File: config.mk
export PLATFORM = asap7
export DESIGN_NAME = alu_issue_stage
export DESIGN_NICKNAME = d
export VERILOG_FILES = /design/src/rtl/alu_issue_stage.sv
export SDC_FILE = /design/constraint.sdc
export NUM_CORES = 1
export LEC_CHECK = 0
export BUFFER_PORTS_ARGS = -buffer_cell BUFx2_ASAP7_75t_R
export CORE_MARGIN = 2
export CORE_UTILIZATION = 25
export CORNER = BC
export DETAILED_ROUTE_END_ITERATION = 12
export PLACE_DENSITY = 0.52
export SETUP_SLACK_MARGIN = 10.0
export SKIP_CTS_REPAIR_TIMING = 1
export SLEW_MARGIN = 10
export SYNTH_ARGS = -nofsm -noshare
export SYNTH_HDL_FRONTEND = slang
export SYNTH_SLANG_ARGS = --single-unit
File: constraint.sdc
# times in ps, capacitances in fF
create_clock -name clk -period 1240 [get_ports clk]
set_input_delay 186 -clock clk [delete_from_list [all_inputs] [get_ports clk]]
set_output_delay 186 -clock clk [all_outputs]
set_load 2 [all_outputs]
File: src/rtl/alu_issue_stage.sv
// -----------------------------------------------------------------------------
// alu_issue_stage
//
// Decode/issue stage between register-file read and the ALU. It decodes RV32I
// R-type, I-type ALU, LUI/AUIPC and BEQ/BNE/BLT/BGE into the 4-bit ALU
// encoding and assembles the {op, opA, opB} bundle plus branch target and
// writeback control. Decoded bundles go into a 2-entry skid buffer with
// valid/ready handshakes on both sides. Latency is 1 cycle and throughput is
// 1 per cycle.
//
// Configuration macro: ALU_ILLEGAL_TRAP_EN
//   defined   : out_illegal port exists; unsupported encodings are enqueued
//               with out_illegal=1 and zeroed op/operands/we.
//   undefined : no out_illegal port; unsupported encodings become a NOP.
//
// Ports
//   clk, rst            rising-edge clock, asynchronous active-high reset
//   flush               drop all buffered entries and any same-cycle input
//   in_valid/in_ready   upstream handshake (in_ready = buffer not full)
//   in_instr, in_pc     raw instruction and its PC
//   in_rs1_data/rs2     register-file read data
//   out_valid/out_ready downstream handshake on the head entry
//   out_op              0 ADD,1 SUB,2 AND,3 OR,4 XOR,5 SLL,6 SRL,7 SRA,
//                       8 BEQ,9 BNE,A BLT,B BGE
//   out_opA, out_opB    ALU operands
//   out_is_branch       op is a branch compare
//   out_br_target       pc + B-immediate for branches, else 0
//   out_rd, out_we      destination register and writeback enable
//   out_pc              passthrough PC
//   out_illegal         unsupported encoding (only with ALU_ILLEGAL_TRAP_EN)
// -----------------------------------------------------------------------------
module alu_issue_stage #(
  parameter int XLEN       = 32,
  parameter int SKID_DEPTH = 2
) (
  input  logic            clk,
  input  logic            rst,
  input  logic            flush,
  input  logic            in_valid,
  output logic            in_ready,
  input  logic [31:0]     in_instr,
  input  logic [XLEN-1:0] in_pc,
  input  logic [XLEN-1:0] in_rs1_data,
  input  logic [XLEN-1:0] in_rs2_data,
  output logic            out_valid,
  input  logic            out_ready,
  output logic [3:0]      out_op,
  output logic [XLEN-1:0] out_opA,
  output logic [XLEN-1:0] out_opB,
  output logic            out_is_branch,
  output logic [XLEN-1:0] out_br_target,
  output logic [4:0]      out_rd,
  output logic            out_we,
  output logic [XLEN-1:0] out_pc
`ifdef ALU_ILLEGAL_TRAP_EN
  ,
  output logic            out_illegal
`endif
);

  typedef enum logic [3:0] {
    OP_ADD = 4'h0, OP_SUB = 4'h1, OP_AND = 4'h2, OP_OR  = 4'h3,
    OP_XOR = 4'h4, OP_SLL = 4'h5, OP_SRL = 4'h6, OP_SRA = 4'h7,
    OP_BEQ = 4'h8, OP_BNE = 4'h9, OP_BLT = 4'hA, OP_BGE = 4'hB
  } alu_op_e;

  localparam logic [6:0] OPC_R     = 7'b0110011;
  localparam logic [6:0] OPC_I     = 7'b0010011;
  localparam logic [6:0] OPC_LUI   = 7'b0110111;
  localparam logic [6:0] OPC_AUIPC = 7'b0010111;
  localparam logic [6:0] OPC_BR    = 7'b1100011;

  localparam logic [1:0] LP_FULL   = 2'(SKID_DEPTH);

  typedef struct packed {
    alu_op_e         op;
    logic [XLEN-1:0] opa;
    logic [XLEN-1:0] opb;
    logic            is_branch;
    logic [XLEN-1:0] br_target;
    logic [4:0]      rd;
    logic            we;
    logic [XLEN-1:0] pc;
`ifdef ALU_ILLEGAL_TRAP_EN
    logic            illegal;
`endif
  } entry_t;

  // ---------------------------------------------------------------------------
  // Instruction fields
  // ---------------------------------------------------------------------------
  logic [6:0]      w_opcode;
  logic [2:0]      w_funct3;
  logic [6:0]      w_funct7;
  logic [4:0]      w_rd_field;
  logic [XLEN-1:0] w_imm_i;
  logic [XLEN-1:0] w_imm_u;
  logic [XLEN-1:0] w_imm_b;
  logic [XLEN-1:0] w_shamt;
  logic            w_unused_rs1_idx;

  assign w_opcode   = in_instr[6:0];
  assign w_funct3   = in_instr[14:12];
  assign w_funct7   = in_instr[31:25];
  assign w_rd_field = in_instr[11:7];
  assign w_imm_i    = {{(XLEN-12){in_instr[31]}}, in_instr[31:20]};
  assign w_imm_u    = {in_instr[31:12], 12'b0};
  assign w_imm_b    = {{(XLEN-13){in_instr[31]}}, in_instr[31], in_instr[7],
                       in_instr[30:25], in_instr[11:8], 1'b0};
  assign w_shamt    = {{(XLEN-5){1'b0}}, in_instr[24:20]};
  // Register indices are resolved upstream; only the read data is used here.
  assign w_unused_rs1_idx = &{1'b0, in_instr[19:15]};

  // ---------------------------------------------------------------------------
  // Decode
  // ---------------------------------------------------------------------------
  logic            w_legal;
  alu_op_e         w_op;
  logic [XLEN-1:0] w_opa;
  logic [XLEN-1:0] w_opb;
  logic            w_is_br;

  always_comb begin
    // NOTE: every output gets a default first so no path leaves it unassigned
    // and no latch is inferred.
    w_legal = 1'b0;
    w_op    = OP_ADD;
    w_opa   = '0;
    w_opb   = '0;
    w_is_br = 1'b0;
    case (w_opcode)
      OPC_R: begin
        w_legal = 1'b1;
        w_opa   = in_rs1_data;
        w_opb   = in_rs2_data;
        case ({w_funct7, w_funct3})
          {7'h00, 3'b000}: w_op = OP_ADD;
          {7'h20, 3'b000}: w_op = OP_SUB;
          {7'h00, 3'b001}: w_op = OP_SLL;
          {7'h00, 3'b100}: w_op = OP_XOR;
          {7'h00, 3'b101}: w_op = OP_SRL;
          {7'h20, 3'b101}: w_op = OP_SRA;
          {7'h00, 3'b110}: w_op = OP_OR;
          {7'h00, 3'b111}: w_op = OP_AND;
          default:         w_legal = 1'b0;   // SLT/SLTU and bad funct7
        endcase
      end
      OPC_I: begin
        w_legal = 1'b1;
        w_opa   = in_rs1_data;
        w_opb   = w_imm_i;
        case (w_funct3)
          3'b000: w_op = OP_ADD;
          3'b100: w_op = OP_XOR;
          3'b110: w_op = OP_OR;
          3'b111: w_op = OP_AND;
          3'b001: begin
            w_op    = OP_SLL;
            w_opb   = w_shamt;
            w_legal = (w_funct7 == 7'h00);
          end
          3'b101: begin
            w_opb = w_shamt;
            if (w_funct7 == 7'h00)      w_op = OP_SRL;
            else if (w_funct7 == 7'h20) w_op = OP_SRA;
            else                        w_legal = 1'b0;
          end
          default: w_legal = 1'b0;          // SLTI/SLTIU
        endcase
      end
      OPC_LUI: begin
        w_legal = 1'b1;
        w_opb   = w_imm_u;
      end
      OPC_AUIPC: begin
        w_legal = 1'b1;
        w_opa   = in_pc;
        w_opb   = w_imm_u;
      end
      OPC_BR: begin
        w_legal = 1'b1;
        w_is_br = 1'b1;
        w_opa   = in_rs1_data;
        w_opb   = in_rs2_data;
        case (w_funct3)
          3'b000:  w_op = OP_BEQ;
          3'b001:  w_op = OP_BNE;
          3'b100:  w_op = OP_BLT;
          3'b101:  w_op = OP_BGE;
          default: w_legal = 1'b0;          // BLTU/BGEU
        endcase
      end
      default: w_legal = 1'b0;
    endcase
  end

  // Unsupported encodings collapse to an all-zero NOP bundle.
  entry_t w_entry;

  always_comb begin
    w_entry           = '0;
    w_entry.pc        = in_pc;
`ifdef ALU_ILLEGAL_TRAP_EN
    w_entry.illegal   = ~w_legal;
`endif
    if (w_legal) begin
      w_entry.op        = w_op;
      w_entry.opa       = w_opa;
      w_entry.opb       = w_opb;
      w_entry.is_branch = w_is_br;
      w_entry.br_target = w_is_br ? (in_pc + w_imm_b) : '0;
      w_entry.rd        = w_is_br ? 5'd0 : w_rd_field;
      w_entry.we        = ~w_is_br && (w_rd_field != 5'd0);
    end
  end

  // ---------------------------------------------------------------------------
  // Skid buffer: two entries addressed by 1-bit read/write pointers
  // ---------------------------------------------------------------------------
  entry_t     r_mem [SKID_DEPTH];
  logic       r_wr_ptr;
  logic       r_rd_ptr;
  logic [1:0] r_count;
  logic       w_push;
  logic       w_pop;

  // in_ready depends only on the registered count, never on out_ready.
  assign in_ready  = (r_count != LP_FULL);
  assign out_valid = (r_count != 2'd0);
  assign w_push    = in_valid && in_ready;
  assign w_pop     = out_valid && out_ready;

  // NOTE: sequential state uses non-blocking assignments so every register
  // samples the pre-edge values of the others.
  always_ff @(posedge clk or posedge rst) begin
    if (rst) begin
      r_count  <= 2'd0;
      r_wr_ptr <= 1'b0;
      r_rd_ptr <= 1'b0;
      // NOTE: the storage is reset too because the head entry drives the
      // out_* data pins, which must read zero out of reset.
      for (int i = 0; i < SKID_DEPTH; i++) r_mem[i] <= '0;
    end else if (flush) begin
      // Flush overrides any same-cycle push and pop.
      r_count  <= 2'd0;
      r_wr_ptr <= 1'b0;
      r_rd_ptr <= 1'b0;
    end else begin
      if (w_push) begin
        r_mem[r_wr_ptr] <= w_entry;
        r_wr_ptr        <= ~r_wr_ptr;
      end
      if (w_pop) r_rd_ptr <= ~r_rd_ptr;
      case ({w_push, w_pop})
        2'b10:   r_count <= r_count + 2'd1;
        2'b01:   r_count <= r_count - 2'd1;
        default: r_count <= r_count;
      endcase
    end
  end

  // ---------------------------------------------------------------------------
  // Head entry drives the outputs
  // ---------------------------------------------------------------------------
  entry_t w_head;

  assign w_head        = r_mem[r_rd_ptr];
  assign out_op        = w_head.op;
  assign out_opA       = w_head.opa;
  assign out_opB       = w_head.opb;
  assign out_is_branch = w_head.is_branch;
  assign out_br_target = w_head.br_target;
  assign out_rd        = w_head.rd;
  assign out_we        = w_head.we;
  assign out_pc        = w_head.pc;
`ifdef ALU_ILLEGAL_TRAP_EN
  assign out_illegal   = w_head.illegal;
`endif

endmodule

File: asap7_excerpts/config.mk
# Excerpt of asap7/config.mk
# The design's config.mk overrides what is set with ?=.
export DONT_USE_CELLS          = *x1p*_ASAP7* *xp*_ASAP7*
export DONT_USE_CELLS          += SDF* ICG*
export MIN_ROUTING_LAYER       ?= M2
export MIN_CLK_ROUTING_LAYER   ?= M4
export MAX_ROUTING_LAYER       ?= M7
File: asap7_excerpts/tech.lef
# Excerpt of asap7/lef/asap7_tech_1x_201209.lef
LAYER M2
  TYPE ROUTING ;
  DIRECTION HORIZONTAL ;
  WIDTH 0.018 ;
  PITCH 0.045 0.036 ;
END M2
LAYER M3
  TYPE ROUTING ;
  DIRECTION VERTICAL ;
  PITCH 0.036 ;
  WIDTH 0.018 ;
END M3
LAYER M4
  TYPE ROUTING ;
  DIRECTION HORIZONTAL ;
  PITCH 0.048 ;
  WIDTH 0.024 ;
END M4
LAYER M5
  TYPE ROUTING ;
  DIRECTION VERTICAL ;
  PITCH 0.048 ;
  WIDTH 0.024 ;
END M5
LAYER M6
  TYPE ROUTING ;
  DIRECTION HORIZONTAL ;
  PITCH 0.064 ;
  WIDTH 0.032 ;
END M6
LAYER M7
  TYPE ROUTING ;
  DIRECTION VERTICAL ;
  PITCH 0.064 ;
  WIDTH 0.032 ;
  TYPE ROUTING ;
  DIRECTION VERTICAL ;
END M7
# Excerpt of asap7/lef/asap7sc7p5t_28_R_1x_220121a.lef
SITE asap7sc7p5t
  CLASS CORE ;
  SIZE 0.054 BY 0.270 ;
END asap7sc7p5t
File: asap7_excerpts/setRC.tcl
# Excerpt of asap7/setRC.tcl
# Resistance in kohm and capacitance in fF, per um of wire. Final timing uses extracted values instead.
set_layer_rc -layer M2 -resistance 4.62311E-02 -capacitance 1.84542E-01
set_layer_rc -layer M3 -resistance 3.63251E-02 -capacitance 1.53955E-01
set_layer_rc -layer M4 -resistance 2.03083E-02 -capacitance 1.89434E-01
set_layer_rc -layer M5 -resistance 1.93005E-02 -capacitance 1.71593E-01
set_layer_rc -layer M6 -resistance 1.18619E-02 -capacitance 1.76146E-01
set_layer_rc -layer M7 -resistance 1.25311E-02 -capacitance 1.47030E-01
set_wire_rc -signal -resistance 3.23151E-02 -capacitance 1.73323E-01
set_wire_rc -clock -resistance 5.13971E-02 -capacitance 1.44549E-01
File: asap7_excerpts/cells.lib
/* Excerpt of the cell library that the flow read, with its values unchanged. Cells: for some kinds
   of gate, the type with the most instances after synthesis of the first run. Some cells of the
   worst setup path after synthesis of the first run are included. Some of that path's arcs have
   their delay table, with only the index points near the path's slews and loads. Of an arc's
   conditions, only those that set its delay on the path are kept. Further tables are examples, with
   their first few index points only. Units and nominal conditions, the same in each file, are given
   once. Everything else is left out. */
/* asap7/lib/NLDM/asap7sc7p5t_AO_RVT_FF_nldm_211120.lib.gz */
library (asap7sc7p5t_AO_RVT_FF_nldm_211120) {
  delay_model : table_lookup;
  capacitive_load_unit (1,ff);
  leakage_power_unit : "1pW";
  time_unit : "1ps";
  voltage_unit : "1V";
  nom_temperature : 0;
  nom_voltage : 0.77;
  operating_conditions (PVT_0P77V_0C) {
    process : 1;
    temperature : 0;
    voltage : 0.77;
  }
  lu_table_template (delay_template_7x7_x1) {
    variable_1 : input_net_transition;
    variable_2 : total_output_net_capacitance;
  }
  cell (AO21x1_ASAP7_75t_R) {
    area : 0.08748;
    leakage_power () {
      value : 82.0151;
    }
    pin (Y) {
      direction : output;
      function : "(A1 * A2) + (B)";
    }
    pin (A1) {
      direction : input;
      capacitance : 0.620008;
    }
    pin (A2) {
      direction : input;
      capacitance : 0.634173;
    }
    pin (B) {
      direction : input;
      capacitance : 0.634463;
    }
  }
  cell (AO32x1_ASAP7_75t_R) {
    area : 0.11664;
    pin (Y) {
      direction : output;
      function : "(A1 * A2 * A3) + (B1 * B2)";
      timing () {
        related_pin : "B1";
        timing_sense : positive_unate;
        timing_type : combinational;
        when : "(A1 * A2 * !A3 * B2)";
        cell_rise (delay_template_7x7_x1) {
          index_1 ("5, 10, 20");
          index_2 ("0.72, 1.44, 2.88");
          values ( \
            "16.8329, 19.613, 24.254", \
            "18.3232, 21.0975, 25.7432", \
            "20.9916, 23.7609, 28.403" \
          );
        }
      }
    }
    pin (A1) {
      direction : input;
      capacitance : 0.555933;
    }
    pin (A2) {
      direction : input;
      capacitance : 0.469737;
    }
    pin (A3) {
      direction : input;
      capacitance : 0.517448;
    }
    pin (B1) {
      direction : input;
      capacitance : 0.485909;
    }
    pin (B2) {
      direction : input;
      capacitance : 0.443089;
    }
  }
}
/* asap7/lib/NLDM/asap7sc7p5t_INVBUF_RVT_FF_nldm_220122.lib.gz */
library (asap7sc7p5t_INVBUF_RVT_FF_nldm_211120) {
  lu_table_template (delay_template_7x7_x1) {
    variable_1 : input_net_transition;
    variable_2 : total_output_net_capacitance;
  }
  cell (BUFx6f_ASAP7_75t_R) {
    area : 0.1458;
    pin (Y) {
      direction : output;
      function : "A";
      timing () {
        related_pin : "A";
        timing_sense : positive_unate;
        timing_type : combinational;
        cell_fall (delay_template_7x7_x1) {
          index_1 ("5, 10");
          index_2 ("2.88, 5.76");
          values ( \
            "11.6621, 13.293", \
            "13.3651, 14.9841" \
          );
        }
      }
    }
    pin (A) {
      direction : input;
      capacitance : 1.33316;
    }
  }
  cell (INVx1_ASAP7_75t_R) {
    area : 0.04374;
    leakage_power () {
      value : 32.6162;
    }
    pin (Y) {
      direction : output;
      function : "!A";
    }
    pin (A) {
      direction : input;
      capacitance : 0.683716;
    }
  }
}
/* asap7/lib/NLDM/asap7sc7p5t_OA_RVT_FF_nldm_211120.lib.gz */
library (asap7sc7p5t_OA_RVT_FF_nldm_211120) {
  lu_table_template (delay_template_7x7_x1) {
    variable_1 : input_net_transition;
    variable_2 : total_output_net_capacitance;
  }
  cell (OA21x2_ASAP7_75t_R) {
    area : 0.10206;
    leakage_power () {
      value : 118.393;
    }
    pin (Y) {
      direction : output;
      function : "(A1 * B) + (A2 * B)";
      timing () {
        related_pin : "A1";
        timing_sense : positive_unate;
        timing_type : combinational;
        cell_rise (delay_template_7x7_x1) {
          index_1 ("10, 20");
          index_2 ("1.44, 2.88");
          values ( \
            "17.2546, 19.8084", \
            "20.0816, 22.6091" \
          );
        }
      }
    }
    pin (A1) {
      direction : input;
      capacitance : 0.618357;
    }
    pin (A2) {
      direction : input;
      capacitance : 0.64849;
    }
    pin (B) {
      direction : input;
      capacitance : 0.636321;
    }
  }
}
/* asap7/lib/NLDM/asap7sc7p5t_SIMPLE_RVT_FF_nldm_211120.lib.gz */
library (asap7sc7p5t_SIMPLE_RVT_FF_nldm_250407) {
  lu_table_template (delay_template_7x7) {
    variable_1 : input_net_transition;
    variable_2 : total_output_net_capacitance;
  }
  cell (NAND2x1_ASAP7_75t_R) {
    area : 0.08748;
    cell_leakage_power : 73.0228;
    leakage_power () {
      value : 73.0228;
    }
    pin (Y) {
      direction : output;
      function : "(!A) + (!B)";
    }
    pin (A) {
      direction : input;
      capacitance : 1.07898;
    }
    pin (B) {
      direction : input;
      capacitance : 1.08055;
    }
  }
  cell (NAND3x1_ASAP7_75t_R) {
    area : 0.16038;
    pin (Y) {
      direction : output;
      function : "(!A) + (!B) + (!C)";
      timing () {
        related_pin : "C";
        timing_sense : negative_unate;
        timing_type : combinational;
        cell_rise (delay_template_7x7) {
          index_1 ("5, 10, 20");
          index_2 ("0.72, 1.44");
          values ( \
            "10.8829, 12.9302", \
            "12.5021, 14.5585", \
            "15.8824, 17.9823" \
          );
        }
      }
    }
    pin (A) {
      direction : input;
      capacitance : 1.42068;
    }
    pin (B) {
      direction : input;
      capacitance : 1.38196;
    }
    pin (C) {
      direction : input;
      capacitance : 1.33341;
    }
  }
  cell (OR5x1_ASAP7_75t_R) {
    area : 0.11664;
    pin (Y) {
      direction : output;
      function : "(A) + (B) + (C) + (D) + (E)";
      timing () {
        related_pin : "C";
        timing_sense : positive_unate;
        timing_type : combinational;
        cell_fall (delay_template_7x7) {
          index_1 ("10, 20");
          index_2 ("0.72, 1.44, 2.88, 5.76");
          values ( \
            "30.6795, 33.8577, 39.0094, 47.5047", \
            "32.4741, 35.6496, 40.7989, 49.2955" \
          );
        }
      }
    }
    pin (A) {
      direction : input;
      capacitance : 0.56734;
    }
    pin (B) {
      direction : input;
      capacitance : 0.522478;
    }
    pin (C) {
      direction : input;
      capacitance : 0.520474;
    }
    pin (D) {
      direction : input;
      capacitance : 0.52088;
    }
    pin (E) {
      direction : input;
      capacitance : 0.561649;
    }
  }
}
/* asap7/lib/NLDM/asap7sc7p5t_SEQ_RVT_FF_nldm_220123.lib */
library (asap7sc7p5t_SEQ_RVT_FF_nldm_220123) {
  power_lut_template (passive_power_template_7x1) {
    variable_1 : input_transition_time;
  }
  cell (DFFASRHQNx1_ASAP7_75t_R) {
    area : 0.37908;
    leakage_power () {
      value : 190.671;
    }
    pin (QN) {
      direction : output;
      function : "IQN";
    }
    pin (CLK) {
      direction : input;
      capacitance : 0.503152;
      internal_power () {
        when : "(!D * !RESETN * !SETN * !QN)";
        rise_power (passive_power_template_7x1) {
          index_1 ("5, 10");
          values ( \
            "0.3345, 0.32966" \
          );
        }
      }
    }
    pin (D) {
      direction : input;
      capacitance : 0.623429;
    }
    pin (RESETN) {
      direction : input;
      capacitance : 0.802909;
    }
    pin (SETN) {
      direction : input;
      capacitance : 1.16446;
    }
    ff (IQN,IQNN) {
      clear : "!SETN";
      clocked_on : "CLK";
      next_state : "!D";
      preset : "!RESETN";
    }
  }
}
### Yosys cells after proc, flatten, opt, wreduce, memory -nomap -nowiden

Cells that the tools add are included.

* reduce and logical (&&, ||, !) cells: 20
* eq/ne operators: 21
* order comparisons: 3
* mux-type cells: 31
* $add $sub $neg: 3
* bitwise gates (word level): 6

Operators with widths (number)
* 139-bit two-way mux: 4
* 278-bit bitwise mux: 1
* 139-bit demux with 1-bit select: 1
* 107-bit two-way mux: 1
* 32-bit one-hot mux with 3 select lines: 1
* 32-bit two-way mux: 2
* 32-bit one-hot mux with 2 select lines: 1
* 10-bit by 3-bit == test with 1-bit output (second input constant): 4
* 32-bit adder: 1
* 7-bit by 6-bit == test with 1-bit output (second input constant): 3
* 3-bit one-hot mux with 7 select lines: 1
* 10-bit by 9-bit == test with 1-bit output (second input constant): 2
* 4-bit one-hot mux with 4 select lines: 1
* 3-bit one-hot mux with 5 select lines: 1
* 7-bit by 5-bit == test with 1-bit output (second input constant): 2
* 3-bit == test (second input constant): 4
* 4-bit one-hot mux with 3 select lines: 1
* 10-bit by 1-bit == test with 1-bit output (second input constant): 1
* 10-bit zero test: 1
* 1-bit two-way mux: 9
* 4-bit OR reduction: 2
* 8-bit OR reduction: 1
* 7-bit == test (second input constant): 1
* 7-bit zero test: 1
* other kinds (24): 37

* register bits after elaboration: 282
* input port bits: 133

### Logic depth before layout (Yosys ltp)

Gate-level depths: netlist of the first run.

* word-level depth: 7
* gate-level depth with buffers: 10

### Worst setup path after synthesis of the first run

No wires, ideal clock.

* path type: input -> register
* start: input port in_instr[31]
* end: register r_mem[103] (netlist name)
* arrival time: 403.6 ps
* slack: 821.8 ps
* buffers on the path: 2
* required time: 1225.3 ps
* stages on the path: 10
* library setup time: 14.7 ps
* path through: BUFx6f OR4x1 OR3x1 OR5x1 OA21x2 NAND3x1 OA211x2 BUFx6f AO32x1 OA21x2

* cells in the longest elaborated chain, start to end: 7
* elaborated cells on any way between the ends: 18
* those cells by class: eq/ne: 8; mux: 7; reduce/logical: 3

Ends and longest elaborated chain
* from (decl): line 41 `input logic [31:0] in_instr,`
* 7-bit by 6-bit == test with 1-bit output: line 165 `else if (w_funct7 == 7'h20) w_op = OP_SRA;`
* 1-bit two-way mux: line 165
* 1-bit two-way mux: line 164 `if (w_funct7 == 7'h00) w_op = OP_SRL;`
* 1-bit one-hot mux with 3 select lines: line 152 `case (w_funct3)`
* 1-bit one-hot mux with 4 select lines *: line 131 `case (w_opcode)`
* 107-bit two-way mux *: line 206 `if (w_legal) begin`
* 278-bit bitwise mux *: line 250 `r_mem[r_wr_ptr] <= w_entry;`
* to (signal, indexed assignment): line 250
* to (decl): line 220 `entry_t r_mem [SKID_DEPTH];`

Mark *: on every way between the ends. The rest lies on a longest branch, timed or not.
A chain may end at the register's enable or synchronous reset.

### Final worst setup path of the first run

* start: register r_rd_ptr
* end: output port out_op[3]

* cells in the longest elaborated chain, start to end: 4

Ends and longest elaborated chain
* from (decl): line 222 `logic r_rd_ptr;`
* from (signal assigned): line 253 `if (w_pop) r_rd_ptr <= ~r_rd_ptr;`
* 1-bit NOT with 2-bit output (not written as such): line 267 `assign w_head = r_mem[r_rd_ptr];`
* 139-bit two-way mux (not written as such) (3 in a row): line 267
* to (decl): line 47 `output logic [3:0] out_op,`

Every way passes these cells. The select of a mux whose other input is x is not followed.

### The excerpt's cells in the synthesized netlist of the first run

Cells by type
* OA21x2: number 313, total area 31.945 sq um
* DFFASRHQNx1: number 280, total area 106.142 sq um
* NAND2x1: number 258, total area 22.570 sq um
* INVx1: number 191, total area 8.354 sq um
* AO21x1: number 153, total area 13.384 sq um
* AO32x1: number 65, total area 7.582 sq um
* OR5x1: number 7, total area 0.816 sq um
* BUFx6f: number 4, total area 0.583 sq um
* NAND3x1: number 3, total area 0.481 sq um
* other types (29): number 576, total area 57.766 sq um
* all cells: number 1850, total area 249.624 sq um

### Cell delays on the worst setup path before layout of the first run

No wires, ideal clock.

* path type: input -> register
* input arrival: 186.0 ps

Arcs
* BUFx6f: pins A to Y, transitions fall to fall, slew at the input 0.0 ps, output load 5.56 fF, arc delay 11.5 ps, arrival at the output 197.5 ps
* OR4x1: pins D to Y, transitions fall to fall, slew at the input 8.1 ps, output load 1.28 fF, arc delay 28.2 ps, arrival at the output 225.7 ps
* OR3x1: pins C to Y, transitions fall to fall, slew at the input 12.9 ps, output load 2.99 fF, arc delay 28.2 ps, arrival at the output 253.9 ps
* OR5x1: pins C to Y, transitions fall to fall, slew at the input 19.5 ps, output load 1.67 fF, arc delay 36.4 ps, arrival at the output 290.3 ps
* OA21x2: pins B to Y, transitions fall to fall, slew at the input 16.6 ps, output load 1.28 fF, arc delay 15.9 ps, arrival at the output 306.2 ps
* NAND3x1: pins C to Y, transitions fall to rise, slew at the input 7.7 ps, output load 1.13 fF, arc delay 12.9 ps, arrival at the output 319.2 ps
* OA211x2: pins B to Y, transitions rise to rise, slew at the input 16.8 ps, output load 5.94 fF, arc delay 30.4 ps, arrival at the output 349.6 ps
* BUFx6f: pins A to Y, transitions rise to rise, slew at the input 23.5 ps, output load 5.15 fF, arc delay 17.2 ps, arrival at the output 366.8 ps
* AO32x1: pins B1 to Y, transitions rise to rise, slew at the input 9.0 ps, output load 1.26 fF, arc delay 20.1 ps, arrival at the output 386.9 ps
* OA21x2: pins A1 to Y, transitions rise to rise, slew at the input 13.0 ps, output load 0.62 fF, arc delay 16.7 ps, arrival at the output 403.6 ps

* arrival time: 403.6 ps
* required time: 1225.3 ps
* slack: 821.8 ps

==> results.md, run 1 <==
* Post-route DRC at 0
* Largest net degree at the start of global routing at 103
* TritonCTS Buffers at 17
* Clock Path Buffers at 3
* Hold crit path type: flip-flop to flip-flop
* Share of the synthesized area in the top cell type at 42.5%
* Critical path data arrival time at 471 ps
* Ports at 274
* Initial Util at 25.3%
* H-tree levels at 1
* Worst Hold Path Cells at 1
* Setup Skew at 9.38 ps
* Number of inserted diodes at 0
* Relative slew slack at 15.4%
* Final worst slack at 583 ps
* Final layout net count at 2423
* Vias in the first global route at 17.2k
* Max-cap violations at 0
* Die area at 0.00127 sq mm
* Hpwl dp at 5390 um
* Via count at 19.1k
* Cell taking the most area after synthesis: DFFASRHQNx1
* Final Routed Wirelength at 7520 um
* Vias per std cell at 7.37
* Synth cell types at 38
* Syn. warnings at 1
* Pleak at 152 nW
* Final setup fails at 0
* Clock transition at the registers of the reported paths at 14 ps
* Hold Vio Cnt, Final at 0
* Data required, critical path at 1054 ps
* #FFs+latches synth at 280
* Fraction of layout cells with a size suffix above 1 at 36.8%
* M3 routed WL at 3470 um
* Async SR Flop Fraction at 100%
* Top cells by area, synth: DFFASRHQNx1 (43%), OA21x2 (13%), NAND2x1 (9.0%)
* Sequential-to-total area share from yosys stat at 42.5%
* Horiz. Die Dim at 35.6 um
* Design Area, Final at 288 sq um
* Clk sink count at 280
* Part of the power in registers at 37.8%
* Status: complete, no violations
* Synthesis-to-layout area growth at 15.5%
* Row Count at 116
* Type of element capturing the critical path: output port
* TritonRoute pass-1 iters at 4
* Pre-CTS WS at 611 ps
* RSZ-0062 raised after global routing: no
* Drt initial violations at 422
* Fmax achieved at 1.52 GHz
* CP Max Fanout at 67
* Post-route insts no fill at 2591
* Syn avg cell area at 0.135 sq um
* Worst Reg-to-Reg Cells at 6
* Final period utilization at 53.0%
* Clk pwr share at 28.1%
* Switching Share at 34.6%
* Core area at 988 sq um
* Wire length per cell at 2.90 um
* All-Layer GR Usage at 6.83%
* GPL Wtd Cong at 0.566
* Crit Path Class: flip-flop to output port
* Clk Latency, worst-skew pair at 71 ps
* M2 wire length at 2970 um
* Pwr/cell area at 3220 mW/mm^2
* Startpoint types: flip-flop
* Root Driver: BUFx8
* Chip height at 35.6 um
* Minimum clock period after layout at 657 ps
* Cells after Synth at 1850
* Mapped Area at 250 sq um
* Switch Pwr at 0.322 mW
* Placed insts at 2558
* CTS tree: built
* Total grt overflow at 0
* Internal at 0.608 mW
* Commonest register cell after synthesis: DFFASRHQNx1
* DRT antenna net count at 0
* Slew @ Worst Pin at 271 ps
* Post-route setup TNS at 0 ps
* WHS at 38.2 ps
* First-pass GRT wire length at 10800 um
* Final Max Slew Viols at 0
* Port bufs at 273
* Comb power frac at 34.1%
* DR WL M4 at 697 um
* VDD IR-drop max at 1.18 mV
* Placed instance area at 281 sq um
==> kinds of logic (layout without fill, tap and decap cells) <==
family	Yosys count	in the layout	share of synthesized area [%]
adders and majority gates	5	5	0.292
buffers and inverters	340	511	7.82
and+or+nand+nor	551	551	19.8
AOI/OAI and AO/OA	614	614	25.8
DFF	280	280	42.5
xor gates and xnor gates	59	59	3.79
other	1	280	0.0175
==> synthesized netlist by cell type (2+ instances only) <==
library cell and count:
BUFx6f 4, NAND3x1 3, AO32x1 65, AO22x1 22, OAI22x1 16, XOR2x2 29, OA22x2 4, NAND2x1 258
INVx1 191, OAI21x1 5, AO31x2 3, XNOR2x2 30, MAJx2 4, OA21x2 313, AND2x2 87, AND4x1 14
NOR2x1 55, AO21x1 153, DFFASRHQNx1 280, OR4x1 17, AO211x2 2, NOR3x1 3, OR2x2 31, AOI21x1 8
AND5x1 4, AO221x1 2, OR3x1 18, AND3x1 54, BUFx2 144, OA211x2 17, OR5x1 7
==> worst paths after layout <==
path	startpoint	end	slack, ps
hold reg to reg	r_mem[40]	r_mem[40]	38
setup reg to reg	r_count[1]	r_mem[242]	880
max in group asynchronous	rst	r_mem[94]	871
setup / recovery	r_rd_ptr	out_op[3]	583
hold / removal	r_mem[40]	r_mem[40]	38
min in group asynchronous	rst	r_mem[197]	144
==> power groups by stage <==
stage          sequential (mW)  combinational, mW  clock (mW)
2_1_floorplan            0.357              0.243           0
3_3_place_gp             0.357              0.315           0
3_5_place_dp             0.358              0.316           0
4_1_cts                  0.352              0.318       0.267
5_1_grt                  0.353              0.333       0.277
6_report                 0.351              0.317       0.261
==> layer usage <==
metal | share of wire, % | up-vias | GRT usage [%]
M4 | 9.3 | 233 | 1.94
M7 | 0 | - | 0
M6 | 0 | 0 | 0
M2 | 39 | 10881 | 16.2
M1 | - | 6812 | -
M3 | 46 | 1159 | 13.1
M5 | 5.1 | 2 | 2.16
==> per-stage QoR <==
step / utilization (%) / power (mW)
4_1_cts: 29.1 / 0.937
3_3_place_gp: 28.4 / 0.672
5_1_grt: 29.2 / 0.964
2_1_floorplan: - / 0.600
6_report: 29.2 / 0.929
3_5_place_dp: 28.4 / 0.674
==> layout make-up <==
cell class	count	area, sq um
Clock buffer	19	5.42
Fill cell	4646	699
Clock inverter	11	1.20
Multi-Input combinational cell	1229	124
Tap cell	291	8.49
Sequential cell	280	106
Inverter	191	8.38
Timing Repair Buffer	290	22.3
Tie cell	280	12.2
==> layout by cell type (no fill, tap or decap), types with 22 or more instances in the layout <==
cell / count
XOR2x2: 29
AO21x1: 153
NOR2x1: 55
AND3x1: 54
BUFx2: 273
AND2x2: 87
OA21x2: 313
TIEHIx1: 280
AO22x1: 22
XNOR2x2: 30
INVx1: 190
OR2x2: 31
NAND2x1: 258
AO32x1: 65
DFFASRHQNx1: 280
==> worst max-delay path, stage by stage (launching register included) <==
cell         delay, ps
DFFASRHQNx1        109
BUFx3               73
BUFx6f              40
BUFx16f             28
NAND2x1             36
OA21x2              22
BUFx2               17
==> sequential cells by signal, summed over array words and instances, names as in the netlist <==
name      flops
r_mem       276
r_count       2
r_rd_ptr      1
r_wr_ptr      1
(Power assumes the default switching activity.)
==> run 2, diff against run 1 <==
--- a/config.mk
+++ b/config.mk
@@ -5,12 +5,13 @@
 export SDC_FILE = /design/constraint.sdc
 export NUM_CORES = 1
 export LEC_CHECK = 0
+export ABC_AREA = 1
 export BUFFER_PORTS_ARGS = -buffer_cell BUFx2_ASAP7_75t_R
 export CORE_MARGIN = 2
 export CORE_UTILIZATION = 25
 export CORNER = BC
 export DETAILED_ROUTE_END_ITERATION = 12
-export PLACE_DENSITY = 0.52
+export PLACE_DENSITY = 0.53
 export SETUP_SLACK_MARGIN = 10.0
 export SKIP_CTS_REPAIR_TIMING = 1
 export SLEW_MARGIN = 10
==> constraint.sdc (replaced) <==
# times in ps, capacitances in fF
create_clock -name clk -period 570 [get_ports clk]
set_input_delay 85.5 -clock clk [delete_from_list [all_inputs] [get_ports clk]]
set_output_delay 85.5 -clock clk [all_outputs]
set_load 2 [all_outputs]
==> results.md, run 2 <==
* Status: complete, no violations
* Wire length per cell at 2.82 um (-2.9%)
* Syn avg cell area at 0.134 sq um (-0.49%)
* Crit Path Class: flip-flop to output port
* GR M2 Demand/Resource at 16.3% (+0.060 points)
* CP Max Fanout at 85 (+27%)
* DRT antenna net count at 0 (unchanged)
* Minimum clock period after layout at 401 ps
* TritonCTS Buffers at 17 (unchanged)
* Final layout net count at 2588 (+6.8%)
* TritonRoute pass-1 iters at 4 (unchanged)
* Total grt overflow at 0 (unchanged)
* WHS at 33.2 ps (-4.98 ps)
* Clock transition at the registers of the reported paths at 17 ps (+3 ps)
* Syn. warnings at 1 (unchanged)
* Pleak at 151 nW (-0.50%)
* Clock Path Buffers at 3 (unchanged)
* Post-route insts no fill at 2766 (+6.8%)
* Switch Pwr at 0.928 mW (+190%)
* Cell taking the most area after synthesis: DFFASRHQNx1
* #FFs+latches synth at 280 (unchanged)
* Row Count at 120 (+3.4%)
* DR WL M4 at 894 um (+28%)
* Placed instance area at 300 sq um (+6.8%)
* Overall Power at 2.55 mW (+170%)
* Post-route DRC at 0 (unchanged)
* Clk pwr share at 22.8% (-5.3 points)
* Post-route setup TNS at 0 ps (unchanged)
* Synth cell types at 42 (+11%)
* Final period utilization at 70.4%
* Final worst slack at 169 ps (-414 ps)
* Design Area, Final at 307 sq um (+6.6%)
* VDD IR-drop max at 3.37 mV (+190%)
* Crit path cell chain: BUFx6f -> BUFx3 -> NOR2x1 -> AO21x1 -> BUFx2
* Fraction of layout cells with a size suffix above 1 at 24.7% (-12 points)
* All-Layer GR Usage at 6.73% (-0.096 points)
* Biggest register: r_mem
* Critical path data arrival time at 316 ps (-156 ps)
* Cells after Synth at 1986 (+7.4%)
* Async SR Flop Fraction at 100% (unchanged)
* Relative slew slack at 26.6% (+11 points)
* Root Driver: BUFx8
* Largest net degree at the start of global routing at 116 (+13%)
* Most frequent cells in the layout: NOR2x1 (336), AOI21x1 (313), DFFASRHQNx1 (280), TIEHIx1 (280), BUFx2 (276)
* M3 Usage GRT at 12.4% (-0.68 points)
* XOR/XNOR Fraction of Synth Area at 2.62% (-1.2 points)
* Largest family of logic cells by synthesized area: compound AO/OA/AOI/OAI gates
* Clk sink count at 280 (unchanged)
* Data required, critical path at 485 ps (-570 ps)
* CP Buf/Inv Count at 3 (-1)
* Final setup fails at 0 (unchanged)
* Type of element capturing the critical path: output port
* Global routing's busiest layer: M2
* Max-cap violations at 0 (unchanged)
* Sequential-to-total area share from yosys stat at 39.8% (-2.7 points)
* Worst path slowest cell: DFFASRHQNx1
* Flop2flop setup slack at 225 ps (-655 ps)
* Commonest register cell after synthesis: DFFASRHQNx1
* Most frequent cells after synthesis: NOR2x1 (336), AOI21x1 (313), DFFASRHQNx1 (280)
* CP delay by family, top: buffers and inverters
* Registers with the most flip-flops: r_mem x276, r_count x2
* Via count at 19.1k (+0.26%)
* RSZ-0062 raised after global routing: no
* Port bufs at 273 (unchanged)
* Top cells by area, synth: DFFASRHQNx1 (40%), AOI21x1 (14%), NOR2x1 (11%)
* Number of inserted diodes at 0 (unchanged)
* Fmax achieved at 2.49 GHz
* Adder and majority gate portion of the synthesized area at 0.273% (-0.019 points)
* Horiz. Die Dim at 36.7 um (+3.0%)
* Fillers at 5042 (+8.5%)
* Core area at 0.00106 sq mm (+6.8%)
* Hold crit path type: primary input to flip-flop
* Setup Skew at 7.87 ps (-1.51 ps)
* Chip height at 36.7 um (+3.0%)
* Drt initial violations at 429 (+1.7%)
* GPL Wtd Cong at 0.560 (-1.2%)
* Mapped Area at 267 sq um (+6.8%)
* Post-synthesis simple-gate area fraction at 22.8% (+3.0 points)
* Most common cell after layout, fill and taps aside: NOR2x1
* Final Routed Wirelength at 7800 um (+3.6%)
* M4 usage at 2.96% (+1.0 points)
* Max FFs per register at 276 (unchanged)
* Share of the synthesized area in the top cell type at 39.8% (-2.7 points)
* Post-synthesis compound-gate area fraction at 27.2% (+1.4 points)
* CTS tree: built
* Hpwl dp at 5900 um (+9.5%)
* Comb power frac at 37.9% (+3.8 points)
* Ports at 274 (unchanged)
* Most frequent cell after synthesis: NOR2x1
* Startpoint types: flip-flop
* Hold Vio Cnt, Final at 0 (unchanged)
* Switching Share at 36.4% (+1.8 points)
* Initial Util at 25.3% (about the same)
* Slew @ Worst Pin at 235 ps (-35.8 ps)
* Vias per std cell at 6.92 (-6.1%)
* Placed insts at 2733 (+6.8%)
* Internal at 1.62 mW (+170%)
* Clk Latency, worst-skew pair at 69 ps (-2 ps)
* Fin util at 29.1% (-0.046 points)
* Vias in the first global route at 16.9k (-1.9%)
* Pre-CTS WS at 196 ps (-415 ps)
* Final Max Slew Viols at 0 (unchanged)
* Pwr/cell area at 8300 mW/mm^2 (+160%)
* M3 routed WL at 3440 um (-0.78%)
* Slowest stage delay, CP at 60 ps (-49 ps)
* Die area at 0.00134 sq mm (+6.0%)
* M2 wire length at 3170 um (+6.9%)
* Synthesis-to-layout area growth at 15.3%
* H-tree levels at 1 (unchanged)
* First-pass GRT wire length at 11200 um (+3.4%)
* Part of the power in registers at 39.3% (+1.5 points)
[run 2: cell types whose count changed after synthesis, sizes merged, moves of 16 or more]
cell / change
AO32: -58
OR2: -23
OAI21: +65
NAND2: -160
AND2: +73
OA21: -285
OR4: -16
OA211: -17
AND3: -27
OR3: -18
BUF: -20
AOI21: +305
AO21: +67
NOR2: +293
[run 2: metal layers]
| layer | share of wire, % | vias to the layer above |
|---|---|---|
| M1 | - | 7064 |
| M2 | 41 | 10958 |
| M3 | 44 | 974 |
| M4 | 11 | 141 |
| M5 | 3.7 | 0 |
| M6 | 0 | 0 |
| M7 | 0 | - |
[run 2: cells by family after synthesis]
logic type	count (synthesis)
AOI/OAI and AO/OA	672
and+or+nand+nor	660
buffers and inverters	325
DFF	280
xor gates and xnor gates	43
adders and majority gates	5
other	1
[run 2: final timing paths]
check / from / end / cells past startpoint
min reg2reg: r_mem[138] / r_mem[138] / 1
max in group asynchronous: rst / r_mem[129] / 4
min: in_rs1_data[28] / r_mem[270] / 3
max: r_rd_ptr / out_opB[26] / 5
max reg2reg: r_count[1] / r_mem[114] / 7
min in group asynchronous: rst / r_count[1] / 3
[run 2: final cells by class]
| type | instances | area [sq um] | share of cell area [%] |
|---|---|---|---|
| multi-input cells | 1380 | 141 | 45.9 |
| flip-flops and latches | 280 | 106 | 34.5 |
| repair buffers | 299 | 23.5 | 7.63 |
| tie cells | 280 | 12.2 | 3.98 |
| inverters | 196 | 8.85 | 2.88 |
| well taps | 301 | 8.78 | 2.86 |
| clock buffers | 23 | 5.88 | 1.91 |
| clock inverters | 7 | 0.875 | 0.285 |
[run 2: worst register-to-register path, delay by kind of cell, from the launching register on]
kind | cells | stage delay (ps)
and+or+nand+nor | 3 | 135
DFF | 1 | 49
AOI/OAI and AO/OA | 1 | 9
buffers and inverters | 3 | 135
[run 2: power by group through the flow]
stage | clock network (mW) | logic, mW | registers [mW]
final | 0.581 | 0.967 | 1.00
after global routing | 0.615 | 1.03 | 1.01
after CTS | 0.593 | 0.980 | 1.01
after detailed placement | 0 | 0.977 | 1.02
after global placement | 0 | 0.976 | 1.02
after floorplan | 0 | 0.755 | 1.01
==> run 3, diff against run 2 <==
--- a/config.mk
+++ b/config.mk
@@ -11,7 +11,7 @@
 export CORE_UTILIZATION = 25
 export CORNER = BC
 export DETAILED_ROUTE_END_ITERATION = 12
-export PLACE_DENSITY = 0.53
+export PLACE_DENSITY = 0.52
 export SETUP_SLACK_MARGIN = 10.0
 export SKIP_CTS_REPAIR_TIMING = 1
 export SLEW_MARGIN = 10
==> constraint.sdc (replaced) <==
# times in ps, capacitances in fF
create_clock -name clk -period 380 [get_ports clk]
set_input_delay 57 -clock clk [delete_from_list [all_inputs] [get_ports clk]]
set_output_delay 57 -clock clk [all_outputs]
set_load 2 [all_outputs]
==> results.md, run 3 (synthesized netlist as in run 2, its figures left out) <==
* Pwr/cell area at 12600 mW/mm^2 (+52%)
* Crit Path Class: flip-flop to output port
* Relative slew slack at 27.7% (+1.1 points)
* Post-route DRC at 0 (unchanged)
* Synthesis-to-layout area growth at 16.5%
* Flop2flop setup slack at 103 ps (-122 ps)
* Clock Path Buffers at 3 (unchanged)
* Hold Vio Cnt, Final at 0 (unchanged)
* Slowest stage delay, CP at 63 ps (+3 ps)
* Ports at 274 (unchanged)
* Total grt overflow at 0 (unchanged)
* Fraction of layout cells with a size suffix above 1 at 25.6% (+0.97 points)
* Initial Util at 25.3% (unchanged)
* FF-to-FF End: r_mem[196]
* Pleak at 154 nW (+2.2%)
* Max FFs per register at 276 (unchanged)
* Horiz. Die Dim at 36.7 um (unchanged)
* VDD IR-drop max at 3.66 mV (+8.4%)
* Via count at 19.4k (+1.4%)
* Final period utilization at 88.1%
* Final Max Slew Viols at 0 (unchanged)
* Row Count at 120 (unchanged)
* Part of the power in registers at 38.4% (-0.9 points)
* Most common cell after layout, fill and taps aside: NOR2x1
* Fmax achieved at 2.99 GHz
* Switching Share at 35.8% (-0.57 points)
* Worst path slowest cell: DFFASRHQNx1
* Minimum clock period after layout at 335 ps
* CP delay by family, top: flip-flops
* CP startpoint: r_rd_ptr
* FF-to-FF Start: r_count[1]
* H-tree levels at 1 (unchanged)
* DRT antenna net count at 0 (unchanged)
* Comb power frac at 37.2% (-0.7 points)
* Hold crit path type: primary input to flip-flop
* Switch Pwr at 1.40 mW (+51%)
* Vias per std cell at 6.94 (+0.27%)
* Vias in the first global route at 16.8k (-0.15%)
* Slew @ Worst Pin at 231 ps (-3.65 ps)
* Status: complete, no violations
* CP Max Fanout at 44 (-48%)
* Port bufs at 273 (unchanged)
* WHS at 4.80 ps (-28.4 ps)
* Chip height at 36.7 um (unchanged)
* Final layout net count at 2619 (+1.2%)
* First-pass GRT wire length at 11300 um (+1.1%)
* Clk Latency, worst-skew pair at 68 ps (about the same)
* TritonCTS Buffers at 18 (+1)
* All-Layer GR Usage at 6.84% (+0.11 points)
* Type of element capturing the critical path: output port
* TritonRoute pass-1 iters at 4 (unchanged)
* RSZ-0062 raised after global routing: no
* Crit path capture: out_pc[13]
* Startpoint types: flip-flop
* Hpwl dp at 6150 um (+4.1%)
* CP Buf/Inv Count at 2 (-1)
* Crit path cell chain: BUFx3 -> AND2x2 -> AOI21x1 -> BUFx2
* Max-cap violations at 0 (unchanged)
* Critical path data arrival time at 278 ps (-38 ps)
* Largest net degree at the start of global routing at 87 (-25%)
* Registers with the most flip-flops: r_mem x276, r_count x2
* Critical path depth at 4 (-1)
* GPL Wtd Cong at 0.573 (+2.4%)
* Setup Skew at 6.17 ps (-1.70 ps)
* Internal at 2.52 mW (+55%)
* Data required, critical path at 323 ps (-161 ps)
* Drt initial violations at 284 (-34%)
* Most frequent cells in the layout: NOR2x1 (336), AOI21x1 (313), DFFASRHQNx1 (280), TIEHIx1 (280), BUFx2 (276)
* Final setup fails at 0 (unchanged)
* Post-route setup TNS at 0 ps (unchanged)
* Clk sink count at 280 (unchanged)
* Wire length per cell at 2.84 um (+0.73%)
* Core area at 0.00106 sq mm (unchanged)
* Clock transition at the registers of the reported paths at 15 ps (-2 ps)
* Biggest register: r_mem
* CTS tree: built
* Die area at 0.00134 sq mm (unchanged)
* Final Routed Wirelength at 7950 um (+1.9%)
* Number of inserted diodes at 0 (unchanged)
* Worst Reg-to-Reg Cells at 8 (+1)
* Root Driver: BUFx8
* Clk pwr share at 24.4% (+1.6 points)
## run 3: worst min-delay path by stage
stage | startpoint | to | slack, ps | depth (start not counted)
2_1_floorplan | r_mem[179] | r_mem[179] | 37 | 1
3_3_place_gp | r_mem[138] | r_mem[138] | 39 | 1
3_5_place_dp | r_mem[196] | r_mem[196] | 39 | 1
4_1_cts | in_rs1_data[5] | r_mem[108] | -0.09 | 3
5_1_grt | in_rs1_data[29] | r_mem[271] | 0.2 | 3
6_report | in_rs1_data[29] | r_mem[132] | 5 | 3
## run 3: final cells by class
type                       instances  area, sq um
clock buffer                      26         6.95
clock inverter                     6        0.773
fill                            5058          744
inverter                         196         8.86
multi-input combinational       1380          141
sequential                       280          106
tap                              301         8.78
tie                              280         12.2
timing repair buffer             329         25.6
## run 3: stage by stage
stage	instance area, sq um	total power, mW	std cells	util (%)	worst slack [ps]
6_report	311	3.92	2798	29.4	45.2
5_1_grt	311	4.07	2798	29.4	33.4
4_1_cts	310	3.96	2796	29.4	46.1
3_5_place_dp	303	3.00	2764	28.7	83.7
3_3_place_gp	303	3.00	2764	28.7	85.0
2_1_floorplan	279	2.65	2265	-	60.0
## run 3: power groups by stage
stage / registers, mW / clock network (mW) / logic, mW
2_1_floorplan: 1.52 / 0 / 1.13
3_3_place_gp: 1.53 / 0 / 1.47
3_5_place_dp: 1.53 / 0 / 1.47
4_1_cts: 1.51 / 0.976 / 1.48
5_1_grt: 1.52 / 1.01 / 1.55
6_report: 1.51 / 0.957 / 1.46
## run 3: tightest hold or removal path, stage by stage
cell and delay (ps):
BUFx2 11, AOI21x1 11, AOI21x1 7
## run 3: per-layer routing
layer  up-vias  routed length (um)  track usage (%)
M1        7123                   -                -
M2       11169                3230             16.3
M3         973                3630             13.2
M4         145                 878             2.94
M5           0                 206             1.01
M6           0                   0                0
M7           -                   0                0
